File: src/rtl/vga_sync_monitor.sv
// -----------------------------------------------------------------------------
// vga_sync_monitor
//
// Watches the hsync/vsync outputs of a VGA timing generator, measures line
// period, hsync pulse width and frame height, and locks once LOCK_FRAMES
// consecutive frames match the expected geometry. Any bad line or frame while
// locked drops lock and bumps an error counter. A watchdog forces
// re-acquisition when vsync stops.
//
// Optional feature (macro SYNC_MON_COLOR_CHECK_EN): sticky color_err flag set
// when more than one colour input is high in the same cycle. With the macro
// undefined the port does not exist and no colour logic is built.
//
// Parameters:
//   EXP_H_TOTAL  expected clocks per line (hsync fall to hsync fall)
//   EXP_V_TOTAL  expected lines per frame (vsync fall to vsync fall)
//   LOCK_FRAMES  consecutive good frames needed to lock (1..15)
//   TIMEOUT_W    loss of sync after 2^TIMEOUT_W clocks without a vsync fall
//
// Ports:
//   sys_clk            sole clock, rising edge
//   sys_rst            synchronous active-high reset
//   hsync, vsync       active-low sync inputs
//   red, green, blue   colour inputs
//   locked             high while in LOCKED
//   frame_tick         one-cycle pulse per detected vsync fall
//   h_total            last measured line period (clocks)
//   h_pulse            last measured hsync low width (clocks)
//   v_total            last measured frame height (lines)
//   err_cnt            bad frames seen while locked, saturating at 255
//   color_err          sticky colour-overlap flag (macro builds only)
// -----------------------------------------------------------------------------
module vga_sync_monitor #(
  parameter int EXP_H_TOTAL = 713,
  parameter int EXP_V_TOTAL = 629,
  parameter int LOCK_FRAMES = 2,
  parameter int TIMEOUT_W   = 20
) (
  input  logic       sys_clk,
  input  logic       sys_rst,
  input  logic       hsync,
  input  logic       vsync,
  input  logic       red,
  input  logic       green,
  input  logic       blue,
  output logic       locked,
  output logic       frame_tick,
  output logic [9:0] h_total,
  output logic [9:0] h_pulse,
  output logic [9:0] v_total,
  output logic [7:0] err_cnt
`ifdef SYNC_MON_COLOR_CHECK_EN
  ,
  output logic       color_err
`endif
);

  typedef enum logic [1:0] {
    ST_ACQUIRE,
    ST_MEASURE,
    ST_LOCKED,
    ST_LOST
  } state_e;

  localparam logic [9:0]           EXP_H   = 10'(EXP_H_TOTAL);
  localparam logic [9:0]           EXP_V   = 10'(EXP_V_TOTAL);
  localparam logic [3:0]           LOCK_N  = 4'(LOCK_FRAMES);
  localparam logic [TIMEOUT_W-1:0] WD_MAX  = '1;
  localparam logic [TIMEOUT_W-1:0] WD_LAST = WD_MAX ^ TIMEOUT_W'(1);
  localparam logic [TIMEOUT_W-1:0] WD_ONE  = TIMEOUT_W'(1);

  // Two-stage input pipeline; sync stages idle high.
  logic hs_a_q, hs_a_d, hs_b_q, hs_b_d;
  logic vs_a_q, vs_a_d, vs_b_q, vs_b_d;

  // Measurement datapath.
  logic [9:0]           h_cnt_q, h_cnt_d;
  logic [9:0]           h_lo_q, h_lo_d;
  logic [9:0]           line_cnt_q, line_cnt_d;
  logic [9:0]           h_total_q, h_total_d;
  logic [9:0]           h_pulse_q, h_pulse_d;
  logic [9:0]           v_total_q, v_total_d;
  logic [TIMEOUT_W-1:0] wdog_q, wdog_d;
  logic                 qual_q, qual_d;        // first hs_fall seen
  logic                 frame_bad_q, frame_bad_d;
  logic                 frame_tick_q, frame_tick_d;

  // Lock FSM.
  state_e     state_q, state_d;
  logic [3:0] good_cnt_q, good_cnt_d;
  logic [7:0] err_cnt_q, err_cnt_d;

  // Events and qualifiers.
  logic hs_fall, hs_rise, vs_fall;
  logic wd_hit, hs_bad, frame_good;

  always_comb begin
    hs_fall = hs_b_q & ~hs_a_q;
    hs_rise = ~hs_b_q & hs_a_q;
    vs_fall = vs_b_q & ~vs_a_q;
    // Single-cycle timeout pulse: the watchdog then parks at WD_MAX so the
    // qualifier is only cleared once per loss of vsync.
    wd_hit  = !vs_fall && (wdog_q == WD_LAST);
    hs_bad  = hs_fall && qual_q && (h_cnt_q != EXP_H);
    // An hs_fall coinciding with vs_fall closes the last line of the old
    // frame, so its h_cnt verdict belongs to the frame being judged.
    frame_good = qual_q && !frame_bad_q && !hs_bad && (line_cnt_q == EXP_V);
  end

  // Datapath next-state.
  always_comb begin
    // NOTE: every always_comb output gets a default first so no path leaves
    // it unassigned and infers a latch.
    hs_a_d       = hsync;
    hs_b_d       = hs_a_q;
    vs_a_d       = vsync;
    vs_b_d       = vs_a_q;
    h_cnt_d      = h_cnt_q;
    h_lo_d       = h_lo_q;
    line_cnt_d   = line_cnt_q;
    h_total_d    = h_total_q;
    h_pulse_d    = h_pulse_q;
    v_total_d    = v_total_q;
    wdog_d       = wdog_q;
    qual_d       = qual_q;
    frame_bad_d  = frame_bad_q;
    frame_tick_d = vs_fall;

    if (hs_fall) begin
      h_cnt_d   = 10'd1;
      h_total_d = h_cnt_q;
    end else if (h_cnt_q != 10'h3ff) begin
      h_cnt_d = h_cnt_q + 10'd1;
    end

    // The fall cycle itself is the first low cycle, hence load with 1.
    if (hs_fall) begin
      h_lo_d = 10'd1;
    end else if (!hs_a_q && (h_lo_q != 10'h3ff)) begin
      h_lo_d = h_lo_q + 10'd1;
    end
    if (hs_rise) begin
      h_pulse_d = h_lo_q;
    end

    if (vs_fall) begin
      v_total_d  = line_cnt_q;
      line_cnt_d = hs_fall ? 10'd1 : 10'd0;
    end else if (hs_fall && (line_cnt_q != 10'h3ff)) begin
      line_cnt_d = line_cnt_q + 10'd1;
    end

    if (vs_fall) begin
      wdog_d      = '0;
      frame_bad_d = 1'b0;
    end else begin
      frame_bad_d = frame_bad_q | hs_bad;
      if (wdog_q != WD_MAX) begin
        wdog_d = wdog_q + WD_ONE;
      end
    end

    if (wd_hit) begin
      qual_d = 1'b0;
    end else if (hs_fall) begin
      qual_d = 1'b1;
    end
  end

  // Lock FSM next-state.
  always_comb begin
    state_d    = state_q;
    good_cnt_d = good_cnt_q;
    err_cnt_d  = err_cnt_q;

    unique case (state_q)
      ST_ACQUIRE: begin
        if (vs_fall) begin
          state_d    = ST_MEASURE;
          good_cnt_d = 4'd0;
        end
      end
      ST_MEASURE: begin
        if (vs_fall) begin
          if (frame_good) begin
            good_cnt_d = good_cnt_q + 4'd1;
            if (good_cnt_q + 4'd1 == LOCK_N) begin
              state_d = ST_LOCKED;
            end
          end else begin
            good_cnt_d = 4'd0;
          end
        end
      end
      ST_LOCKED: begin
        if (hs_bad || (vs_fall && !frame_good)) begin
          state_d = ST_LOST;
          if (err_cnt_q != 8'hff) begin
            err_cnt_d = err_cnt_q + 8'd1;
          end
        end
      end
      ST_LOST: begin
        if (vs_fall) begin
          state_d    = ST_MEASURE;
          good_cnt_d = 4'd0;
        end
      end
      default: state_d = ST_ACQUIRE;
    endcase

    if (wd_hit) begin
      state_d = ST_ACQUIRE;
    end
  end

  always_ff @(posedge sys_clk) begin
    if (sys_rst) begin
      hs_a_q       <= 1'b1;
      hs_b_q       <= 1'b1;
      vs_a_q       <= 1'b1;
      vs_b_q       <= 1'b1;
      h_cnt_q      <= '0;
      h_lo_q       <= '0;
      line_cnt_q   <= '0;
      h_total_q    <= '0;
      h_pulse_q    <= '0;
      v_total_q    <= '0;
      wdog_q       <= '0;
      qual_q       <= 1'b0;
      frame_bad_q  <= 1'b0;
      frame_tick_q <= 1'b0;
      state_q      <= ST_ACQUIRE;
      good_cnt_q   <= '0;
      err_cnt_q    <= '0;
    end else begin
      // NOTE: non-blocking assignments so every flop samples pre-edge values.
      hs_a_q       <= hs_a_d;
      hs_b_q       <= hs_b_d;
      vs_a_q       <= vs_a_d;
      vs_b_q       <= vs_b_d;
      h_cnt_q      <= h_cnt_d;
      h_lo_q       <= h_lo_d;
      line_cnt_q   <= line_cnt_d;
      h_total_q    <= h_total_d;
      h_pulse_q    <= h_pulse_d;
      v_total_q    <= v_total_d;
      wdog_q       <= wdog_d;
      qual_q       <= qual_d;
      frame_bad_q  <= frame_bad_d;
      frame_tick_q <= frame_tick_d;
      state_q      <= state_d;
      good_cnt_q   <= good_cnt_d;
      err_cnt_q    <= err_cnt_d;
    end
  end

  assign locked     = (state_q == ST_LOCKED);
  assign frame_tick = frame_tick_q;
  assign h_total    = h_total_q;
  assign h_pulse    = h_pulse_q;
  assign v_total    = v_total_q;
  assign err_cnt    = err_cnt_q;

`ifdef SYNC_MON_COLOR_CHECK_EN
  // Colour stage A resets to all-off so reset itself cannot flag an overlap.
  logic [2:0] rgb_a_q, rgb_a_d;
  logic       color_err_q, color_err_d;

  always_comb begin
    rgb_a_d     = {red, green, blue};
    color_err_d = color_err_q
                | (rgb_a_q[2] & rgb_a_q[1])
                | (rgb_a_q[2] & rgb_a_q[0])
                | (rgb_a_q[1] & rgb_a_q[0]);
  end

  always_ff @(posedge sys_clk) begin
    if (sys_rst) begin
      rgb_a_q     <= '0;
      color_err_q <= 1'b0;
    end else begin
      rgb_a_q     <= rgb_a_d;
      color_err_q <= color_err_d;
    end
  end

  assign color_err = color_err_q;
`else
  logic unused_colour;
  assign unused_colour = ^{red, green, blue};
`endif

endmodule
File: config.mk
export PLATFORM = ihp-sg13g2
export DESIGN_NAME = vga_sync_monitor
export DESIGN_NICKNAME = d
export VERILOG_FILES = /design/src/rtl/vga_sync_monitor.sv
export SDC_FILE = /design/constraint.sdc
export NUM_CORES = 1
export LEC_CHECK = 0
export BUFFER_PORTS_ARGS = -buffer_cell sg13g2_buf_2
export CELL_PAD_IN_SITES_DETAIL_PLACEMENT = 1
export CELL_PAD_IN_SITES_GLOBAL_PLACEMENT = 1
export CORE_MARGIN = 25
export CORE_UTILIZATION = 43
export DETAILED_ROUTE_END_ITERATION = 8
export PLACE_DENSITY = 0.86
export SLEW_MARGIN = 20
export SYNTH_ARGS = -nofsm -noshare
export SYNTH_HDL_FRONTEND = slang
export SYNTH_SLANG_ARGS = --single-unit
File: constraint.sdc
create_clock -name sys_clk -period 1.4 [get_ports sys_clk]
set_clock_uncertainty 0.15 [all_clocks]
set_input_delay 0.07 -clock sys_clk [delete_from_list [all_inputs] [get_ports sys_clk]]
set_output_delay 0.07 -clock sys_clk [all_outputs]
set_load 0.02 [all_outputs]
# ---- Word-level counts from Yosys, hierarchy flattened
# Index checks and enable logic that the tools add are counted.
dict set report classes {
  add_sub_neg 6
  n_bitwise 7
  muxes 17
  n_eq_ne 17
  n_reduce_logical 27
}
# operator count
set op_table {}
lappend op_table {{!= test 10 bit (second input constant)} 4}
lappend op_table {{adder 10 x 1 -> 10 bit (second input constant)} 3}
lappend op_table {{adder 20 x 1 -> 20 bit (second input constant)} 1}
lappend op_table {{== test 20 bit (second input constant)} 1}
lappend op_table {{2-to-1 mux 10 bit} 2}
lappend op_table {{!= test 20 bit (second input constant)} 1}
lappend op_table {{2-to-1 mux 4 bit} 3}
lappend op_table {{== test 10 bit (second input constant)} 1}
lappend op_table {{2-to-1 mux 2 bit} 5}
lappend op_table {{logical AND 1 bit} 9}
lappend op_table {{adder 8 x 1 -> 8 bit (second input constant)} 1}
lappend op_table {{!= test 8 bit (second input constant)} 1}
lappend op_table {{one-hot mux 4 bit (2 select lines)} 1}
lappend op_table {{nonzero test 2 bit} 4}
lappend op_table {{OR reduction 2 bit} 4}
lappend op_table {{!= test 2 bit (second input constant)} 3}
lappend op_table {{one-hot mux 2 bit (3 select lines)} 1}
lappend op_table {{AND reduction 3 bit} 2}
lappend op_table {{zero test 1 bit} 5}
lappend op_table {{2-to-1 mux 1 bit} 5}
lappend op_table {{AND reduction 5 bit} 1}
lappend op_table {{adder 4 x 1 -> 4 bit (second input constant)} 1}
lappend op_table {{== test 2 bit (second input constant)} 2}
lappend op_table {{== test 4 x 2 -> 1 bit (second input constant)} 1}
lappend op_table {{other kinds (7)} 12}
dict set report totals {
  register_bits 101
  output_inout_bits 40
  input_bits 7
  wordCells 93
}

# ---- Depth between registers and ports, before layout
# Gate-level depths: netlist (run 1).
dict set report depth {
  depth_word 12
  depth_mapped 9
}

# ---- Worst setup path before layout (run 1)
# OpenSTA, ideal clock, no wires.
dict set report synth_path {
  path_type {reg-to-reg}
  start {register line_cnt_q[4]}
  end {register err_cnt_q[4] (netlist: err_cnt[4])}
  path_stages_with_launch 8
  synth_period_minus_slack_ps 1341
  arrival_time_ps 1069
  path_slack_ps 59
  setup_time_ps 122
  path_buffers 2
  path_cell_list {dfrbpq_1 > and3_1 > buf_1 > and3_1 > a221oi_1 > buf_1 > o21ai_1 > mux2_1}
}
dict set report synth_via {
  elab_chain_len 6
}
# element line
set synth_lines {}
lappend synth_lines {{from (decl)} 79} ;# logic [9:0] line_cnt_q, line_cnt_d;
lappend synth_lines {{from (signal assigned)} 244} ;# line_cnt_q <= line_cnt_d;
lappend synth_lines {{== test 10 bit} 107} ;# frame_good = qual_q && !frame_bad_q && !hs_bad && (line_cnt_q == EXP_V);
lappend synth_lines {{logical AND 1 bit} 107}
lappend synth_lines {{zero test 1 bit} 196} ;# if (hs_bad || (vs_fall && !frame_good)) begin
lappend synth_lines {{logical AND 1 bit} 196}
lappend synth_lines {{logical OR 1 bit} 196}
lappend synth_lines {{AND reduction 3 bit (no line)} --}
lappend synth_lines {{to (signal assigned)} 254} ;# err_cnt_q <= err_cnt_d;
lappend synth_lines {{to (decl)} 91} ;# logic [7:0] err_cnt_q, err_cnt_d;
# Every way passes these cells.
# A chain may end at the register's enable or synchronous reset.

# ---- Worst setup path in the final report (run 1)
dict set report layout_path {
  start {register h_cnt_q[0]}
  end {register err_cnt_q[1] (netlist: err_cnt[1])}
}
dict set report layout_via {
  elab_chain_len 9
}
# element line
set layout_lines {}
lappend layout_lines {{from (decl)} 77} ;# logic [9:0] h_cnt_q, h_cnt_d;
lappend layout_lines {{from (signal assigned)} 242} ;# h_cnt_q <= h_cnt_d;
lappend layout_lines {{!= test 10 bit (*)} 104} ;# hs_bad = hs_fall && qual_q && (h_cnt_q != EXP_H);
lappend layout_lines {{logical AND 1 bit (*)} 104}
lappend layout_lines {{zero test 1 bit} 107}
lappend layout_lines {{logical AND 1 bit (2 in series)} 107}
lappend layout_lines {{zero test 1 bit} 196}
lappend layout_lines {{logical AND 1 bit} 196}
lappend layout_lines {{logical OR 1 bit (*)} 196}
lappend layout_lines {{AND reduction 3 bit (no line) (*)} --}
# Every way passes the cells marked *; elsewhere a longest branch is shown, timed or not.

==> metrics, run 1 <==
routed vias 4478; first-pass detailed-route iteration total 4; power per cell area 580.8 nW/um^2; Slew Limit Headroom 91.82%; worst skew pair latency 300 ps; final worst-path cycle share 97.84%; CP arrival 1390 ps; max-fanout violation count 1; Final Wtd Congestion 0.5114; Period minus WS final 1370 ps; row count 38; worst min path class register to register; clock sink total 101; Critical Path RT 1420 ps; grt ovf 0; most frequent cells in the layout tiehi, dfrbpq_1, nand2_1; unrepaired setup endpoints after global routing yes; Seq/Total Area, Yosys 53.05%; fraction of layout cells with a size suffix above 1 13.60%; synth warn 1; mux cell area share after synthesis 1.751%; largest net degree at the start of global routing 17; die area 38920 sq um; GRT Total Usage 6.438%; Die H 197.3 um; CTS buffer count 17; tap cell count 0; Port Buf Inserts 43; IO Pins 47; clock tree from TritonCTS done; final cell count without fillers 772; CP startpoint h_cnt_q[0]; Placed Cells 726; drt drc 0; antenna-violating nets left 0; Clock Path Buffers 2; DP Wirelength 13550 um; critical path startpoint category register; GR Layer Usage Metal3 9.287%; via-per-instance ratio 5.801; Pins Over Slew Limit 0; Max Clk Rate 730.0 MHz; R2R Path Start h_cnt_q[0]; Yosys reg bits 101; Post-Syn Area per Cell 16.60 sq um; Area Overhead vs Synth 24.33%; critical-path maximum fanout 6; Die Wd 197.3 um; XOR/XNOR Fraction of Synth Area 3.112%; Clk pin slew, worst setup/hold paths 30 ps; initial antenna violation count 0; Post-layout nets 770; Fillers 1432; grt Metal4 use 0%; mean routed wirelength per cell 24.94 um; DRT iter0 DRCs 290; Mapped Area 9328 sq um; Synth Instances 562; status finished with violations; Setup CP Type register to register; core area 21030 sq um; Max-cap violations 0; predominant post-synthesis flop cell dfrbpq_1; number of global-route vias before repair 4526; Netlist cell types 37; Metal2 GRT Util 17.38%; CP Capture Type register; largest family of logic cells by synthesized area simple AND/OR/NAND/NOR gates; simple-gate area share of the yosys netlist 25.60%; DRT Wirelength 19250 um; first-pass GRT wire length 29530 um; CTS H-tree depth 4; P_leak 562.7 nW; GRT Max-Usage Layer Metal2; final setup fails 0; Placed Area 10510 sq um; compound-gate portion of the synthesized area 9.936%; commonest non-fill, non-tap cell in the layout tiehi; Diodes inserted 0; Initial Utilization 44.36%; clock root cell buf_8; Design Area, Final 11600 sq um; worst slew pin tran 205.2 ps; VDD IR max 6294 uV; failing checks max-fanout violations; Hold Vio Cnt, Final 0; min-delay src h_total[6]
==> registers in the layout (all words and copies together), names as in the netlist <==
name / count
wdog_q: 20
h_cnt_q: 10
h_lo_q: 10
h_pulse: 10
h_total: 10
line_cnt_q: 10
v_total: 10
err_cnt: 8
good_cnt_q: 4
state_q: 2
frame_bad_q: 1
frame_tick: 1
hs_a_q: 1
hs_b_q: 1
qual_q: 1
vs_a_q: 1
vs_b_q: 1
==> worst paths after layout <==
| check | cells after the start | slack (ps) | end |
|---|---|---|---|
| worst min register to register | 2 | 150 | h_total[6] |
| worst min-delay path | 2 | 150 | h_total[6] |
| worst max-delay path | 7 | 30 | err_cnt[1] |
| worst max register to register | 7 | 30 | err_cnt[1] |
==> cell families after synthesis <==
group,count (synthesis)
and+or+nand+nor,260
AOI/OAI and AO/OA,95
buffers and inverters,76
other,1
xor gates and xnor gates,20
muxes,9
DFF,101
==> Yosys cell counts (all sizes together), types with 2 or more instances <==
| cell | n | share of area, % |
|---|---|---|
| dfrbpq | 101 | 53 |
| or2 | 7 | 0.68 |
| buf | 42 | 4.5 |
| and2 | 11 | 1.1 |
| nand3b | 5 | 0.68 |
| nand3 | 21 | 2.0 |
| and4 | 9 | 1.4 |
| nor4 | 8 | 1.2 |
| a221oi | 6 | 0.93 |
| nor2 | 46 | 3.6 |
| nor2b | 11 | 1.1 |
| mux2 | 9 | 1.8 |
| and3 | 7 | 0.95 |
| a22oi | 10 | 1.2 |
| nand2 | 68 | 5.3 |
| a21oi | 57 | 5.7 |
| or4 | 2 | 0.31 |
| nand2b | 12 | 1.2 |
| nor3 | 25 | 2.7 |
| or3 | 7 | 0.97 |
| nand4 | 21 | 2.5 |
| xor2 | 11 | 1.7 |
| xnor2 | 9 | 1.4 |
| inv | 34 | 2.0 |
| o21ai | 21 | 2.0 |
==> final cells by class <==
cell class	count	area, sq um	area share, %
timing repair buffer	124	1080	9.309
sequential	101	4957	42.74
tie	101	733.0	6.320
multi-input combinational	384	3832	33.04
clock inverter	11	59.88	0.5163
inverter	34	186.9	1.611
clock buffer	17	749.3	6.461
==> critical path, cell delays in order (launching register included) <==
cell and delay, ps:
dfrbpq_2 180, nand4_1 140, buf_4 120, nor4_2 140
buf_2 140, nor3_2 70, o21ai_1 130, mux2_1 180
==> per-stage QoR <==
step	TNS [ps]	hold slack (ps)	total power, mW	util, %	setup WS [ps]
4_1_cts	-24.11	148.3	6.772	54.29	-16.07
6_report	0	149.2	6.736	55.15	30.22
3_5_place_dp	-243.8	103.5	4.141	49.97	-64.54
3_3_place_gp	0	93.45	4.133	49.97	28.79
5_1_grt	-570.5	149.8	6.919	55.15	-86.95
2_1_floorplan	0	25.17	4.104	-	59.05
==> per-layer routing <==
metal	routed length, um	vias to the layer above
Metal5	8	-
Metal4	451	2
Metal3	7598	78
Metal2	11190	2090
Metal1	-	2308
==> report_power, final <==
group	switching (mW)	internal, mW
logic	0.130	0.0499
registers	0.0168	3.93
clock network	0.875	1.73
==> repair_timing <==
action,CTS,global route
hold buffers,3,0
endpoints found under the setup margin,11,45
setup buffers,3,12
resized for setup,3,23
gates cloned,0,0
pin swaps,4,25
endpoints found under the hold margin,6,0
Power figures use the tool's default switching activity.
==> inputs of run 2 (changes only) <==
--- a/config.mk
+++ b/config.mk
@@ -9,9 +9,10 @@
 export CELL_PAD_IN_SITES_DETAIL_PLACEMENT = 1
 export CELL_PAD_IN_SITES_GLOBAL_PLACEMENT = 1
 export CORE_MARGIN = 25
-export CORE_UTILIZATION = 43
+export CORE_UTILIZATION = 44
+export CTS_BUF_LIST = sg13g2_buf_4 sg13g2_buf_8
 export DETAILED_ROUTE_END_ITERATION = 8
-export PLACE_DENSITY = 0.86
+export PLACE_DENSITY = 0.88
 export SLEW_MARGIN = 20
 export SYNTH_ARGS = -nofsm -noshare
 export SYNTH_HDL_FRONTEND = slang
==> run 2 against run 1 <==
  * The flow still finishes with violations (max-fanout violations)
  * Die area fell by 1.7%
  * Register-to-register slack barely moved
  * First-iteration DRC count fell by 11%
  * Core utilization fell by 0.86 points
  * Cell area fell by 2.5%
  * Global-route usage barely moved
  * Sequential share of layout area rose by 1.1 points
  * Clock power fell by 38%
  * Critical endpoint is now good_cnt_q[2]
  * Largest cell class unchanged
  * Largest power group unchanged
  * Highest routed layer is now Metal4
==> metrics, run 2 (synthesis results as in run 1) <==
status finished with violations; failing checks max-fanout violations; fraction of layout cells with a size suffix above 1 13.19%; P_leak 556.3 nW; final setup fails 0; DRT iter0 DRCs 257; Placed Cells 736; first-pass detailed-route iteration total 5; Die H 195.6 um; Critical Path RT 1360 ps; mean routed wirelength per cell 23.66 um; initial antenna violation count 0; Hold Vio Cnt, Final 0; drt drc 0; tap cell count 0; clock root cell buf_8; Post-layout nets 779; power per cell area 509.2 nW/um^2; Clock Path Buffers 2; critical path depth 6; largest net degree at the start of global routing 17; final cell count without fillers 781; Initial Utilization 44.80%; max-fanout violation count 1; crit path buf inv count 1; Pins Over Slew Limit 0; worst slew pin tran 347.3 ps; Period minus WS final 1384 ps; VDD IR max 14900 uV; most frequent cells in the layout tiehi, dfrbpq_1, buf_1; GRT Total Usage 6.477%; IO Pins 47; die area 38260 sq um; unrepaired setup endpoints after global routing yes; via-per-instance ratio 5.750; worst hold slack 145.1 ps; Max Clk Rate 722.3 MHz; DP Wirelength 13710 um; CP arrival 1340 ps; Die Wd 195.6 um; Metal2 Routed Length 10210 um; first-pass GRT wire length 29570 um; crit-path cells nand2b_2, or4_1, buf_1, nor4_1, o21ai_1, a21oi_1; Worst path top cell family by delay simple AND/OR/NAND/NOR gates; Max-cap violations 0; critical-path maximum fanout 6; routed vias 4491; CP max stage delay 310 ps; worst min path class register to register; commonest non-fill, non-tap cell in the layout tiehi; Worst Hold Path Cells 2; Setup CP Type register to register; critical path startpoint category register; max reg flops 20; final worst-path cycle share 98.89%; Port Buf Inserts 43; Most flops, register wdog_q; antenna-violating nets left 0; Metal4 WL post-DR 645 um; CTS H-tree depth 4; Clk pin slew, worst setup/hold paths 30 ps; clock sink total 101; Metal3 WL 7621 um; Final Wtd Congestion 0.4957; Slew Limit Headroom 86.15%; core area 20820 sq um; Area Overhead vs Synth 21.18%; CP Capture Type register; setup_tns 0 ps; DRT Wirelength 18480 um; FF-to-FF path depth 6; Diodes inserted 0; worst skew pair latency 230 ps; number of global-route vias before repair 4651; clock tree from TritonCTS done; internal reg-to-reg setup slack 20 ps; Crit-path slowest cell or4_1; CTS buffer count 17; grt ovf 0; row count 38; overall power 5.756 mW
[run 2: cell types whose count changed in the layout (fill, tap and decap cells not counted), sizes merged]
cell	previous run	this run
buf	138	146
dlygate4sd3	3	4
[run 2: final timing paths]
| path | start | end |
|---|---|---|
| setup reg to reg | frame_bad_q | good_cnt_q[2] |
| setup / recovery | frame_bad_q | good_cnt_q[2] |
| hold reg to reg | h_pulse[3] | h_pulse[3] |
| hold / removal | h_pulse[3] | h_pulse[3] |
[run 2: worst min-delay path: stages, from the launching register on]
cell and delay, ps:
dfrbpq_1 170, nand2_1 30, a21oi_1 50
[run 2: routing by layer]
| layer | GRT usage (%) | share of wire, % |
|---|---|---|
| Metal2 | 16.85 | 55 |
| Metal3 | 9.619 | 41 |
| Metal4 | 0.2623 | 3.5 |
| Metal5 | 0 | 0 |
[run 2: through the flow]
| step | area (sq um) | utilization [%] | setup slack [ps] |
|---|---|---|---|
| 2_1_floorplan | 10050 | - | 59.05 |
| 3_3_place_gp | 10570 | 50.78 | 58.82 |
| 3_5_place_dp | 10580 | 50.81 | 5.684 |
| 4_1_cts | 11130 | 53.43 | 13.79 |
| 5_1_grt | 11300 | 54.29 | -59.76 |
| 6_report | 11300 | 54.29 | 15.53 |
[run 2: area by class of cell]
class	instances	area [sq um]
clock buffer	17	401.0
clock inverter	11	59.88
fill	1446	9518
inverter	34	188.7
multi-input combinational	384	3836
sequential	101	4957
tie	101	733.0
timing repair buffer	133	1129
[run 2: report_power, final]
part | switching [mW] | internal [mW]
clock network | 0.719 | 0.909
registers | 0.0169 | 3.93
logic | 0.131 | 0.0535
total | 0.867 | 4.89
[run 2: what timing repair did]
action,CTS,global route
endpoints found under the setup margin,6,40
hold buffers,4,0
resized for setup,2,23
cloned,0,0
setup buffers,1,13
endpoints found under the hold margin,4,0
pin swaps,1,18
